[config.mk]
export PLATFORM = asap7
export DESIGN_NAME = uart_mmio_bridge
export DESIGN_NICKNAME = d
export VERILOG_FILES = /design/src/rtl/uart_mmio_pkg.sv /design/src/rtl/uart_mmio_bridge.sv
export SDC_FILE = /design/constraint.sdc
export NUM_CORES = 1
export LEC_CHECK = 0
export ABC_CLOCK_PERIOD_IN_PS = 540
export BUFFER_PORTS_ARGS = -buffer_cell BUFx2_ASAP7_75t_R
export CORE_MARGIN = 2
export CORE_UTILIZATION = 42
export CORNER = BC
export DETAILED_ROUTE_END_ITERATION = 6
export PLACE_DENSITY = 0.73
export SYNTH_ARGS = -nofsm -noshare
export SYNTH_HDL_FRONTEND = slang
export SYNTH_SLANG_ARGS = --single-unit
export TNS_END_PERCENT = 100
[constraint.sdc]
# times in ps, capacitances in fF
create_clock -name i_mmio_clk -period 540 [get_ports i_mmio_clk]
set_clock_uncertainty 5 [all_clocks]
set_input_delay 81 -clock i_mmio_clk [delete_from_list [all_inputs] [get_ports i_mmio_clk]]
set_output_delay 81 -clock i_mmio_clk [all_outputs]
set_load 1 [all_outputs]
[src/rtl/uart_mmio_pkg.sv]
// Shared definitions for the UART memory-mapped bridge: register offsets,
// STATUS/CTRL bit positions, FSM encoding and the RXDATA empty marker.
package uart_mmio_pkg;

  typedef enum logic [1:0] {
    ST_IDLE    = 2'd0,
    ST_TX_WAIT = 2'd1,
    ST_RESP    = 2'd2
  } state_e;

  // Register offsets, decoded from addr[3:2]
  localparam logic [1:0] REG_TXDATA = 2'd0;
  localparam logic [1:0] REG_RXDATA = 2'd1;
  localparam logic [1:0] REG_STATUS = 2'd2;
  localparam logic [1:0] REG_CTRL   = 2'd3;

  // STATUS bit positions
  localparam int STAT_TX_FULL  = 0;
  localparam int STAT_RX_EMPTY = 1;
  localparam int STAT_OVF      = 2;

  // CTRL bit positions
  localparam int CTRL_STALL_EN = 0;
  localparam int CTRL_OVF_CLR  = 1;
  localparam int CTRL_IRQ_EN   = 2;

  // RXDATA value returned when the RX FIFO is empty
  localparam logic [31:0] RXDATA_EMPTY = 32'h0000_0100;

endpackage

[src/rtl/uart_mmio_bridge.sv]
// Memory-mapped front end between the core data port and the UART FIFOs.
// Stores to TXDATA push the TX FIFO (optionally stalling while it is full),
// loads from RXDATA pop the RX FIFO. Every access completes with a single
// registered ack pulse, followed by one recovery cycle before the next access.
module uart_mmio_bridge
  import uart_mmio_pkg::*;
#(
  parameter int ADDR_W        = 4,
  parameter int STALL_TIMEOUT = 1024,
  parameter int CNT_W         = 16
) (
  input  logic              i_mmio_clk,
  input  logic              i_mmio_rst_n,
  input  logic              i_mmio_req,
  input  logic              i_mmio_we,
  input  logic [ADDR_W-1:0] i_mmio_addr,
  input  logic [31:0]       i_mmio_wdata,
  output logic [31:0]       o_mmio_rdata,
  output logic              o_mmio_ack,
  output logic              o_mmio_irq,
  input  logic              i_mmio_tx_full,
  input  logic              i_mmio_rx_empty,
  input  logic [7:0]        i_mmio_rx_pdata,
  output logic              o_mmio_tx_valid,
  output logic [7:0]        o_mmio_tx_pdata,
  output logic              o_mmio_rx_request
);

  localparam int WAIT_W = (STALL_TIMEOUT > 1) ? $clog2(STALL_TIMEOUT) : 1;
  localparam logic [WAIT_W-1:0] WAIT_LAST = WAIT_W'(STALL_TIMEOUT - 1);

  state_e            state_r, state_s;
  logic              ack_r, ack_s;
  logic              tx_valid_r, tx_valid_s;
  logic [7:0]        tx_pdata_r, tx_pdata_s;
  logic              rx_request_r, rx_request_s;
  logic [31:0]       rdata_r, rdata_s;
  logic [CNT_W-1:0]  tx_count_r, tx_count_s;
  logic              ovf_r, ovf_s;
  logic              stall_en_r, stall_en_s;
  logic              irq_en_r, irq_en_s;
  logic              irq_r;
  logic [WAIT_W-1:0] wait_cnt_r, wait_cnt_s;
  logic [31:0]       status_s;
  logic [31:0]       ctrl_s;
  logic [1:0]        reg_sel_s;
  logic              unused_s;

  assign reg_sel_s = i_mmio_addr[3:2];
  assign unused_s  = ^{i_mmio_addr, i_mmio_wdata};

  // Assemble STATUS and CTRL read views from live flags and current state
  always_comb begin
    status_s                = 32'h0000_0000;
    status_s[STAT_TX_FULL]  = i_mmio_tx_full;
    status_s[STAT_RX_EMPTY] = i_mmio_rx_empty;
    status_s[STAT_OVF]      = ovf_r;
    status_s[31:16]         = 16'(tx_count_r);
    ctrl_s                  = 32'h0000_0000;
    ctrl_s[CTRL_STALL_EN]   = stall_en_r;
    ctrl_s[CTRL_IRQ_EN]     = irq_en_r;
  end

  // Next-state and next-output logic; all outputs are registered below
  always_comb begin
    state_s      = state_r;
    ack_s        = 1'b0;
    tx_valid_s   = 1'b0;
    tx_pdata_s   = 8'h00;
    rx_request_s = 1'b0;
    rdata_s      = 32'h0000_0000;
    tx_count_s   = tx_count_r;
    ovf_s        = ovf_r;
    stall_en_s   = stall_en_r;
    irq_en_s     = irq_en_r;
    wait_cnt_s   = wait_cnt_r;
    case (state_r)
      ST_IDLE: begin
        if (i_mmio_req) begin
          state_s = ST_RESP;
          ack_s   = 1'b1;
          case (reg_sel_s)
            REG_TXDATA: begin
              if (!i_mmio_we) begin
                rdata_s = 32'h0000_0000;
              end else if (!i_mmio_tx_full) begin
                tx_valid_s = 1'b1;
                tx_pdata_s = i_mmio_wdata[7:0];
                tx_count_s = tx_count_r + CNT_W'(1);
              end else if (stall_en_r) begin
                state_s    = ST_TX_WAIT;
                ack_s      = 1'b0;
                wait_cnt_s = WAIT_W'(0);
              end else begin
                ovf_s = 1'b1;
              end
            end
            REG_RXDATA: begin
              if (i_mmio_we) begin
                rdata_s = 32'h0000_0000;
              end else if (i_mmio_rx_empty) begin
                rdata_s = RXDATA_EMPTY;
              end else begin
                rdata_s      = {24'h00_0000, i_mmio_rx_pdata};
                rx_request_s = 1'b1;
              end
            end
            REG_STATUS: begin
              rdata_s = i_mmio_we ? 32'h0000_0000 : status_s;
            end
            REG_CTRL: begin
              if (i_mmio_we) begin
                stall_en_s = i_mmio_wdata[CTRL_STALL_EN];
                irq_en_s   = i_mmio_wdata[CTRL_IRQ_EN];
                ovf_s      = i_mmio_wdata[CTRL_OVF_CLR] ? 1'b0 : ovf_r;
              end else begin
                rdata_s = ctrl_s;
              end
            end
            default: begin
              rdata_s = 32'h0000_0000;
            end
          endcase
        end else begin
          state_s = ST_IDLE;
        end
      end
      ST_TX_WAIT: begin
        if (!i_mmio_tx_full) begin
          state_s    = ST_RESP;
          ack_s      = 1'b1;
          tx_valid_s = 1'b1;
          tx_pdata_s = i_mmio_wdata[7:0];
          tx_count_s = tx_count_r + CNT_W'(1);
        end else if (wait_cnt_r == WAIT_LAST) begin
          // Give up: drop the byte and flag the overflow
          state_s = ST_RESP;
          ack_s   = 1'b1;
          ovf_s   = 1'b1;
        end else begin
          wait_cnt_s = wait_cnt_r + WAIT_W'(1);
        end
      end
      ST_RESP: begin
        // One recovery cycle: FIFO flags settle before the next sample
        state_s = ST_IDLE;
      end
      default: begin
        state_s = ST_IDLE;
      end
    endcase
  end

  // State and output registers with synchronous active-low reset
  always_ff @(posedge i_mmio_clk) begin
    if (!i_mmio_rst_n) begin
      state_r      <= ST_IDLE;
      ack_r        <= 1'b0;
      tx_valid_r   <= 1'b0;
      tx_pdata_r   <= 8'h00;
      rx_request_r <= 1'b0;
      rdata_r      <= 32'h0000_0000;
      tx_count_r   <= CNT_W'(0);
      ovf_r        <= 1'b0;
      stall_en_r   <= 1'b1;
      irq_en_r     <= 1'b0;
      irq_r        <= 1'b0;
      wait_cnt_r   <= WAIT_W'(0);
    end else begin
      state_r      <= state_s;
      ack_r        <= ack_s;
      tx_valid_r   <= tx_valid_s;
      tx_pdata_r   <= tx_pdata_s;
      rx_request_r <= rx_request_s;
      rdata_r      <= rdata_s;
      tx_count_r   <= tx_count_s;
      ovf_r        <= ovf_s;
      stall_en_r   <= stall_en_s;
      irq_en_r     <= irq_en_s;
      irq_r        <= irq_en_r & ~i_mmio_rx_empty;
      wait_cnt_r   <= wait_cnt_s;
    end
  end

  assign o_mmio_ack        = ack_r;
  assign o_mmio_tx_valid   = tx_valid_r;
  assign o_mmio_tx_pdata   = tx_pdata_r;
  assign o_mmio_rx_request = rx_request_r;
  assign o_mmio_rdata      = rdata_r;
  assign o_mmio_irq        = irq_r;

endmodule

; ---- After elaboration in Yosys (flattened, before gate mapping)
; Cells that the tools add are included.
[word_totals]
latch_bits = 0
output_inout_bits = 44
memories = 0
inputBits = 50
mem_bits_ro = 0
elab_cells = 104
register_bits = 75
ram_bits = 0
[classes]
order_cmp = 0
n_eq_ne = 20
n_addsub = 2
n_bitwise = 6
n_mux = 55
shifts = 0
n_reduce_logical = 9
div_mod_pow = 0
multipliers = 0
[ops]
columns = operator, count
row1 = $pmux W32 S4, 1
row2 = $mux W10, 7
row3 = $mux W16, 4
row4 = $mux W32, 1
row5 = $mux W8, 4
row6 = $pmux W16 S2, 1
row7 = $mux W1, 20
row8 = $pmux W10 S2, 1
row9 = $mux W9, 2
row10 = $ne A3 B3 Y1 const B, 6
row11 = $add A16 B1 Y16 const B, 1
row12 = $pmux W8 S2, 1
row13 = $mux W2, 7
row14 = $ne A2 B2 Y1 const B, 7
row15 = $add A10 B1 Y10 const B, 1
row16 = $eq A10 B10 Y1 const B, 1
row17 = $reduce_and A10 Y1, 1
row18 = $pmux W1 S2, 4
row19 = $reduce_and A4 Y1, 2
row20 = $reduce_and A8 Y1, 1
row21 = $not A1 Y1, 5
row22 = $reduce_or A5 Y1, 1
row23 = $eq A2 B1 Y1 const B, 2
row24 = $eq A2 B2 Y1 const B, 2
row25 = 8 further kinds, 9

; ---- Logic depth before layout (Yosys ltp)
; Gate-level depths: netlist (run 1).
[logic_depth]
depth_word = 6
mapped_depth = 7
ltp_nobuf = 5

; ---- Worst setup path before layout (run 1)
; No wires, ideal clock.
[synth_timing]
path_type = in2reg
startpoint = input port i_mmio_tx_full
endpoint = register tx_count_r[14]
required_ps = 524.9
setup_time_ps = 10.1
arrival_ps = 225.4
path_stages = 6
path_slack_ps = 299.5
n_path_buf = 2
path_cell_list = BUFx3 -> OR5x1 -> OR2x2 -> BUFx6f -> OR4x1 -> OA211x2
[synth_between]
elab_chain_cells = 5
[synth_lines]
columns = item, line_no
row1 = from (decl), uart_mmio_bridge.sv:21  ; input logic i_mmio_tx_full,
row2 = $mux W16 *, n/a
row3 = $mux W16 (3 in a row), n/a
row4 = $pmux W16 S2 *, n/a
row5 = to (signal assigned), uart_mmio_bridge.sv:176  ; tx_count_r <= tx_count_s;
row6 = to (decl), uart_mmio_bridge.sv:38  ; logic [CNT_W-1:0] tx_count_r, tx_count_s;
; Mark *: on every way between the ends. The rest lies on a longest branch, timed or not. The select of a mux whose other input is x is not followed.
; A chain may end at the register's enable or synchronous reset.

; ---- Worst setup path after layout (run 1)
[layout_timing]
startpoint = input port i_mmio_rst_n
endpoint = register rdata_r[30], in the netlist o_mmio_rdata[30]
[layout_between]
elab_chain_cells = 1
[layout_lines]
columns = item, line_no
row1 = from (decl), uart_mmio_bridge.sv:13  ; input logic i_mmio_rst_n,
row2 = $reduce_and A3 Y1 (no source line), n/a
row3 = to (signal assigned), uart_mmio_bridge.sv:175  ; rdata_r <= rdata_s;
row4 = to (decl), uart_mmio_bridge.sv:37  ; logic [31:0] rdata_r, rdata_s;
; No other way between the ends.

==> results list, run 1 <==
- In this run the vertical extent of the chip is 14.0 µm.
- The first detailed-routing pass took 2 iterations.
- Element type at the critical path end: flop
- Dividing the detail-routed wire length by the instance count gives 1.66 µm.
- The share of the Yosys chip area taken by registers is 0.477.
- P&R area growth vs syn: 18.0%
* Std-Cell Core Area: 96.1 µm²
- Share of cells above drive strength 1: 0.327
- The path class of the tightest hold or removal check is flop to flop.
* RSZ-0062 raised after global routing: no
- Measured on the finished design, the core utilization comes to 0.511.
* Routing layer with the top usage in global route: M2
- Most common cell after layout, fill and taps aside: BUFx2
* Number of nets at the end of the flow: 430
- Fraction of M2 tracks used by global routing: 0.0931
- Clock input transition at the sequential cells of the worst setup and hold paths: 25 ps
- TritonCTS clock tree: done
- The die covers 195 µm².
- Counting every instance in the synthesized netlist gives 324.
* Count of maximum capacitance violations: 0
- Slew of the pin with the lowest slew margin: 132 ps
- Fill cells in the final layout number 503.
* Post-synth design cell area: 41.6 µm²
- Dividing the final minimum period by the clock period gives 0.465.
- Synthesis instantiated 33 different standard cells from the library.
- Number of sinks handled by clock tree synthesis: 68
- The flow ran to the end, and the final reports show no timing, DRC or antenna violations.
- For the worst-skew pair, the clock arrives at the later sink with an insertion delay of 46 ps.
- After floorplanning, the core was divided into 36 placement rows.
* Total negative slack for setup checks: 0 ps
- Worst-case vdd ir drop: 0.00259 V
* Starting utilization of the core area: 0.433
- Crit path max fanout: 43
- Port buffering added 60 buffers.
- Entering global routing, the biggest net connects 44 pins.
* Post-route ant nets: 0
- Total grt overflow: 0
- Once the clock tree was built, the setup fixing pass inserted 0 buffers.
- For this run, global-route usage on M3 was measured as 0.0901.
- Count of state elements after synthesis: 68
- For this run, the number of Yosys warnings is 1.
* Bufs on Longest Clock Path: 2
- # IOs: 94
- In the routed design, unresolved DRC markers number 0.
- The worst setup path is of the input port to flop kind.
- Arrival time worst endpoint: 278 ps
* Leakage power summed over all cells: 29.4 nW
- The repair_antennas step left the layout with diodes totalling 0.
* CTS buffer count: 9
- STA classifies the critical path startpoint as an input port.
- HPWL after detailed placement: 579 µm
- After detailed routing, the number of vias per cell comes to 6.00.
- For this run, global-route usage on M4 was measured as 0.0186.
- At the worst endpoint, the required time is 567 ps.
- Timing would allow up to 3980 MHz.
- The die is 14.0 µm wide.
* Routed via count: 2,742
- CTS root buffer: BUFx2
- The first global-routing pass estimated 1200 µm of wire.
* Number of pins with negative max-slew slack in the final report: 0
* Total detailed-routing wirelength: 757 µm
- In the layout the commonest cells are BUFx2, DFFHQNx1, INVx1.
* Routability congestion estimate from global placement: 0.517
* Hold violation total from the final report: 0
* CTS resizes: 0
- Worst rel slew slack: 0.586
- In this run, post-CTS hold repair placed 0 buffers.
- H-Tree Level Count: 3
- After synthesis, the mean cell area works out to 0.128 µm².
- The clock period could shrink to 251 ps.
- The number of global-route vias before repair came to 2,642.
* Tot GR Track Use: 0.0469
- Detailed Route Iter0 Violations: 37
- Endpoints failing setup: 0
- Power per standard cell area: 8120 nW/µm²
-- registers in the layout, indices dropped and copies added (netlist names) --
| register | count |
|---|---|
| o_mmio_rdata | 25 |
| tx_count_r | 16 |
| wait_cnt_r | 10 |
| o_mmio_tx_pdata | 8 |
| state_r | 2 |
| irq_en_r | 1 |
| o_mmio_ack | 1 |
| o_mmio_irq | 1 |
| o_mmio_rx_request | 1 |
| o_mmio_tx_valid | 1 |
| ovf_r | 1 |
| stall_en_r | 1 |
-- worst paths after layout --
check / start / to / slack [ps] / cells past startpoint
worst min register to register: tx_count_r[11]$_SDFFE_PN0P_ / o_mmio_rdata[27]$_SDFF_PN0_ / 37 / 1
worst min-delay path: tx_count_r[11]$_SDFFE_PN0P_ / o_mmio_rdata[27]$_SDFF_PN0_ / 37 / 1
worst max register to register: state_r[0]$_SDFFE_PN0P_ / o_mmio_rdata[30]$_SDFF_PN0_ / 300 / 5
worst max-delay path: i_mmio_rst_n / o_mmio_rdata[30]$_SDFF_PN0_ / 289 / 5
-- power by group --
| part | total [mW] | switching [mW] | internal, mW | leakage (nW) |
|---|---|---|---|---|
| Combinational | 0.0188 | 0.0109 | 0.00793 | 16.0 |
| Clock | 0.188 | 0.0734 | 0.115 | 2.17 |
| Sequential | 0.191 | 0.00115 | 0.190 | 11.2 |
-- area by class of cell --
class                           count  area [µm²]  share of cell area
Sequential cell                    68        19.8               0.404
Multi-Input combinational cell    171        17.2               0.351
Timing Repair Buffer               60        4.37              0.0892
Inverter                           63        2.78              0.0568
Clock buffer                       15        2.35              0.0478
Tap cell                           72        2.10              0.0428
Tie cell                            7       0.306             0.00624
Clock inverter                      1       0.117             0.00238
-- through the flow --
| stage | setup WS, ps | area (µm²) | instances | total power, mW | hold slack, ps |
|---|---|---|---|---|---|
| 6_report | 289 | 49.1 | 457 | 0.399 | 36.6 |
| 5_1_grt | 282 | 49.1 | 457 | 0.407 | 34.1 |
| 4_1_cts | 296 | 49.1 | 457 | 0.400 | 35.7 |
| 3_5_place_dp | 251 | 46.6 | 441 | 0.218 | 36.5 |
| 3_3_place_gp | 251 | 46.6 | 441 | 0.218 | 35.9 |
| 2_1_floorplan | 300 | 41.8 | 330 | 0.213 | 34.0 |
-- synthesized netlist by cell type --
cell type	count	area, µm²
BUFx6f	2	0.292
AND3x1	27	2.36
NOR2x1	26	2.27
OR5x1	3	0.350
AO32x1	5	0.583
XNOR2x2	3	0.481
AO22x1	1	0.131
AO21x1	11	0.962
BUFx3	3	0.262
OR4x2	2	0.233
OA211x2	6	0.700
OR2x2	5	0.437
AND5x1	4	0.467
BUFx2	16	1.17
XOR2x2	1	0.160
AOI211x1	2	0.350
AOI221x1	2	0.408
NOR3x1	2	0.321
OR3x2	1	0.102
AND2x2	16	1.40
NAND2x1	10	0.875
OA21x2	11	1.12
TIELOx1	1	0.0437
OR4x1	6	0.612
OR3x1	11	0.962
AND3x2	2	0.204
INVx1	61	2.67
OAI22x1	1	0.146
DFFHQNx1	68	19.8
AO211x2	1	0.233
INVx2	2	0.117
OAI21x1	7	0.816
AND4x1	5	0.510
-- critical path, stage by stage --
cell and delay [ps]:
BUFx2 45, AND3x1 40, INVx1 8, OR3x1 62, NOR2x1 16
-- cells by family after synthesis --
group | share of synthesized area
flip-flops | 0.477
AO/OA/AOI/OAI | 0.131
other | 0.00105
buffers and inverters | 0.108
XOR/XNOR | 0.0154
AND/OR/NAND/NOR | 0.267
-- routing by layer --
metal	routed length [µm]	part of all wire
M7	0	0
M2	284	0.38
M3	353	0.47
M5	58	0.077
M6	0	0
M4	61	0.081
Note: power is estimated with default switching activity, not from simulation.
==> inputs of run 2 (changes only) <==
ABC_CLOCK_PERIOD_IN_PS = 221   (was 540)
PLACE_DENSITY = 0.75   (was 0.73)
clock period = 221 ps   (was 540 ps; I/O delays follow)
==> results list, run 2 (same netlist as run 1, synthesis figures left out) <==
- The count of antenna diodes in the layout is 0 (unchanged).
* Critical Path RT: 251 ps (was 567 ps)
- The number of global-route vias before repair came to 2,827 (was 2,642).
- Placed cell count: 457 (was 441)
* Worst Path Class, Setup: flop to flop (was input port to flop)
- HPWL after detailed placement: 601 µm (was 579 µm)
* Hold violation total from the final report: 0 (unchanged)
- The biggest fanout along the worst timing path came to 16 (was 43).
* CTS root buffer: BUFx2 (unchanged)
- RSZ-0062 raised after global routing: no (unchanged)
- The register clock-pin slew on the reported worst setup and hold paths came to 27 ps (was 25 ps).
- The clock net sink count was 68 (unchanged).
- Total negative slack for setup checks: 0 ps (unchanged)
* Arrival time worst endpoint: 236 ps (was 278 ps)
* Starting utilization of the core area: 0.433 (unchanged)
* Number of pins with negative max-slew slack in the final report: 0 (unchanged)
- Share of cells above drive strength 1: 0.383 (was 0.327)
* Crit Reg-Reg Startpoint: state_r[0]$_SDFFE_PN0P_ (unchanged)
- Endpoints failing setup: 0 (unchanged)
- The cell that appears most often on the critical path is AND3x1.
- Detailed Route Iter0 Violations: 57 (was 37)
- The routed wirelength normalized by instance count is 1.63 µm (was 1.66 µm).
* Depth of the worst register-to-register path: 6 (was 5)
- The max-cap check violation count came to 0 (unchanged).
* Power per standard cell area: 17,700 nW/µm² (was 8120 nW/µm²)
* Post-DR vias/cell: 5.98 (was 6.00)
* Outcome: finished clean (unchanged)
- The endpoint of the worst register-to-register path is o_mmio_rdata[24]$_SDFF_PN0_ (was o_mmio_rdata[30]$_SDFF_PN0_).
- Crit path launch type: flop (was input port)
- Final routed DRC violation total: 0 (unchanged)
- Crit path time final: 205 ps
- Routed via count: 2,940 (was 2,742)
- Number of cell rows: 36 (unchanged)
- The cell with the largest stage delay on the worst path is DFFHQNx1 (was OR3x1).
* Final instance count without filler cells: 492 (was 457)
- Critical path, cell by cell: AND3x1 -> AND3x1 -> INVx1 -> OR3x1 -> BUFx3 -> NOR2x1 (was BUFx2 -> AND3x1 -> INVx1 -> OR3x1 -> NOR2x1)
- Maximum number of pins on one net before global-route repair: 43 (was 44)
- The total design power was 0.908 mW (was 0.399 mW).
- The measured slew at the worst slew-check pin was 80.6 ps (was 132 ps).
- Most frequent cells in the layout: BUFx2, DFFHQNx1, INVx1 (unchanged).
- The count of filler cells inserted in the layout was 480 (was 503).
- Classification of the worst-slack hold path: input port to flop (was flop to flop)
- CTS resizes: 0 (unchanged)
- The post-route antenna net violation count came to 0 (unchanged).
- The timing startpoint of the critical path is state_r[0]$_SDFFE_PN0P_ (was i_mmio_rst_n).
- Tot GR Track Use: 0.0496 (was 0.0469)
- The total global routing overflow came to 0 (unchanged).
* Element type at the critical path end: flop (unchanged)
* Std-Cell Core Area: 96.1 µm² (unchanged)
- The wire length on M2 came to 292 µm (was 284 µm).
* Leakage power summed over all cells: 31.5 nW (was 29.4 nW)
- Worst-case vdd ir drop: 0.00715 V (was 0.00259 V)
- The routed wire length was 803 µm (was 757 µm).
* Clk Latency, worst-skew pair: 46 ps (about the same)
- Die width: 14.0 µm (unchanged)
- The number of buffers between clock root and the deepest sink is 2 (unchanged).
- Total iterations of the first detailed-routing run: 4 (was 2)
- # IOs: 94 (unchanged)
- Die Footprint: 195 µm² (unchanged)
- H-Tree Level Count: 3 (unchanged)
- Number of I/O port buffers: 60 (unchanged)
* Routability congestion estimate from global placement: 0.521 (was 0.517)
- Largest register FFs: 25 (unchanged)
- Critical path endpoint: o_mmio_rdata[24]$_SDFF_PN0_ (was o_mmio_rdata[30]$_SDFF_PN0_)
* Final worst-path cycle share: 0.929
- Based on the critical path, the design can be clocked at up to 4870 MHz.
- Height of the die: 14.0 µm (unchanged)
- Routed wire length on M4: 66 µm (was 61 µm)
* Wire length of the first global-routing pass: 1280 µm (was 1200 µm)
- The post-route cell area was 51.4 µm² (was 49.1 µm²).
- The synthesis-to-finish area growth was 23.6% (was 18.0%).
* Dpl cell area: 48.0 µm² (was 46.6 µm²)
- The remaining max-slew budget at the tightest pin is 0.748 (was 0.586).
- M3 wire length: 388 µm (was 353 µm)
- Number of nets at the end of the flow: 465 (was 430)
- The maximum cell stage delay along the critical path was 57 ps (was 62 ps).
- TritonCTS clock tree: done (unchanged)
- The register-to-register setup slack came to 16 ps (was 300 ps).
- CTS buffer count: 9 (unchanged)
- Most common cell after layout, fill and taps aside: BUFx2 (unchanged)
-- run 2: changes by cell type in the layout (fill, tap and decap cells not counted), sizes merged --
cell,change
INV,+2
BUF,+33
-- run 2: power breakdown --
| group | leakage [nW] | switching, mW | internal, mW |
|---|---|---|---|
| combinational | 18.7 | 0.0295 | 0.0280 |
| clock | 1.66 | 0.179 | 0.205 |
| sequential | 11.2 | 0.00261 | 0.465 |
| total | 31.5 | 0.211 | 0.697 |
-- run 2: metal layers --
| metal | vias to the layer above | GRT usage | share of wire |
|---|---|---|---|
| M7 | - | 0 | 0 |
| M6 | 0 | 0 | 0 |
| M5 | 2 | 0.0252 | 0.068 |
| M4 | 54 | 0.0176 | 0.082 |
| M3 | 165 | 0.100 | 0.48 |
| M2 | 1492 | 0.0983 | 0.36 |
| M1 | 1227 | - | - |
-- run 2: layout make-up --
cell class	count	area, µm²	area share
Inverter	63	2.78	0.0542
Clock buffer	13	1.76	0.0343
Tap cell	72	2.10	0.0409
Clock inverter	3	0.248	0.00482
Multi-Input combinational cell	171	17.2	0.335
Sequential cell	68	19.8	0.386
Tie cell	7	0.306	0.00596
Timing Repair Buffer	95	7.16	0.139
-- run 2: how the worst min path moves through the flow --
stage | depth (start not counted) | slack, ps | from | to
5_1_grt | 3 | 0.5 | i_mmio_wdata[5] | o_mmio_tx_pdata[5]$_SDFF_PN0_
3_3_place_gp | 1 | 36 | tx_count_r[15]$_SDFFE_PN0P_ | o_mmio_rdata[31]$_SDFF_PN0_
6_report | 3 | 2 | i_mmio_wdata[0] | o_mmio_tx_pdata[0]$_SDFF_PN0_
3_5_place_dp | 1 | 36 | tx_count_r[15]$_SDFFE_PN0P_ | o_mmio_rdata[31]$_SDFF_PN0_
2_1_floorplan | 1 | 28 | i_mmio_wdata[0] | o_mmio_tx_pdata[0]$_SDFF_PN0_
4_1_cts | 3 | 0.06 | i_mmio_wdata[6] | o_mmio_tx_pdata[6]$_SDFF_PN0_
-- run 2: through the flow --
step	utilization	hold WS, ps	worst slack [ps]
finish	0.535	1.93	15.6
global route	0.535	0.499	8.13
CTS	0.532	0.0552	16.8
detailed placement	0.500	36.1	18.5
global placement	0.500	35.7	19.6
floorplan	-	27.6	7.85
-- run 2: timing repair --
item	4_1_cts	5_1_grt
hold buffers	15	4
endpoints found under the hold margin	16	4
setup buffers	0	0
endpoints found under the setup margin	0	0
-- run 2: critical path, delay by kind of cell, from the launching register on --
family | cells | cell delay (ps)
buffers and inverters | 2 | 37
AND/OR/NAND/NOR | 4 | 92
flip-flops | 1 | 57
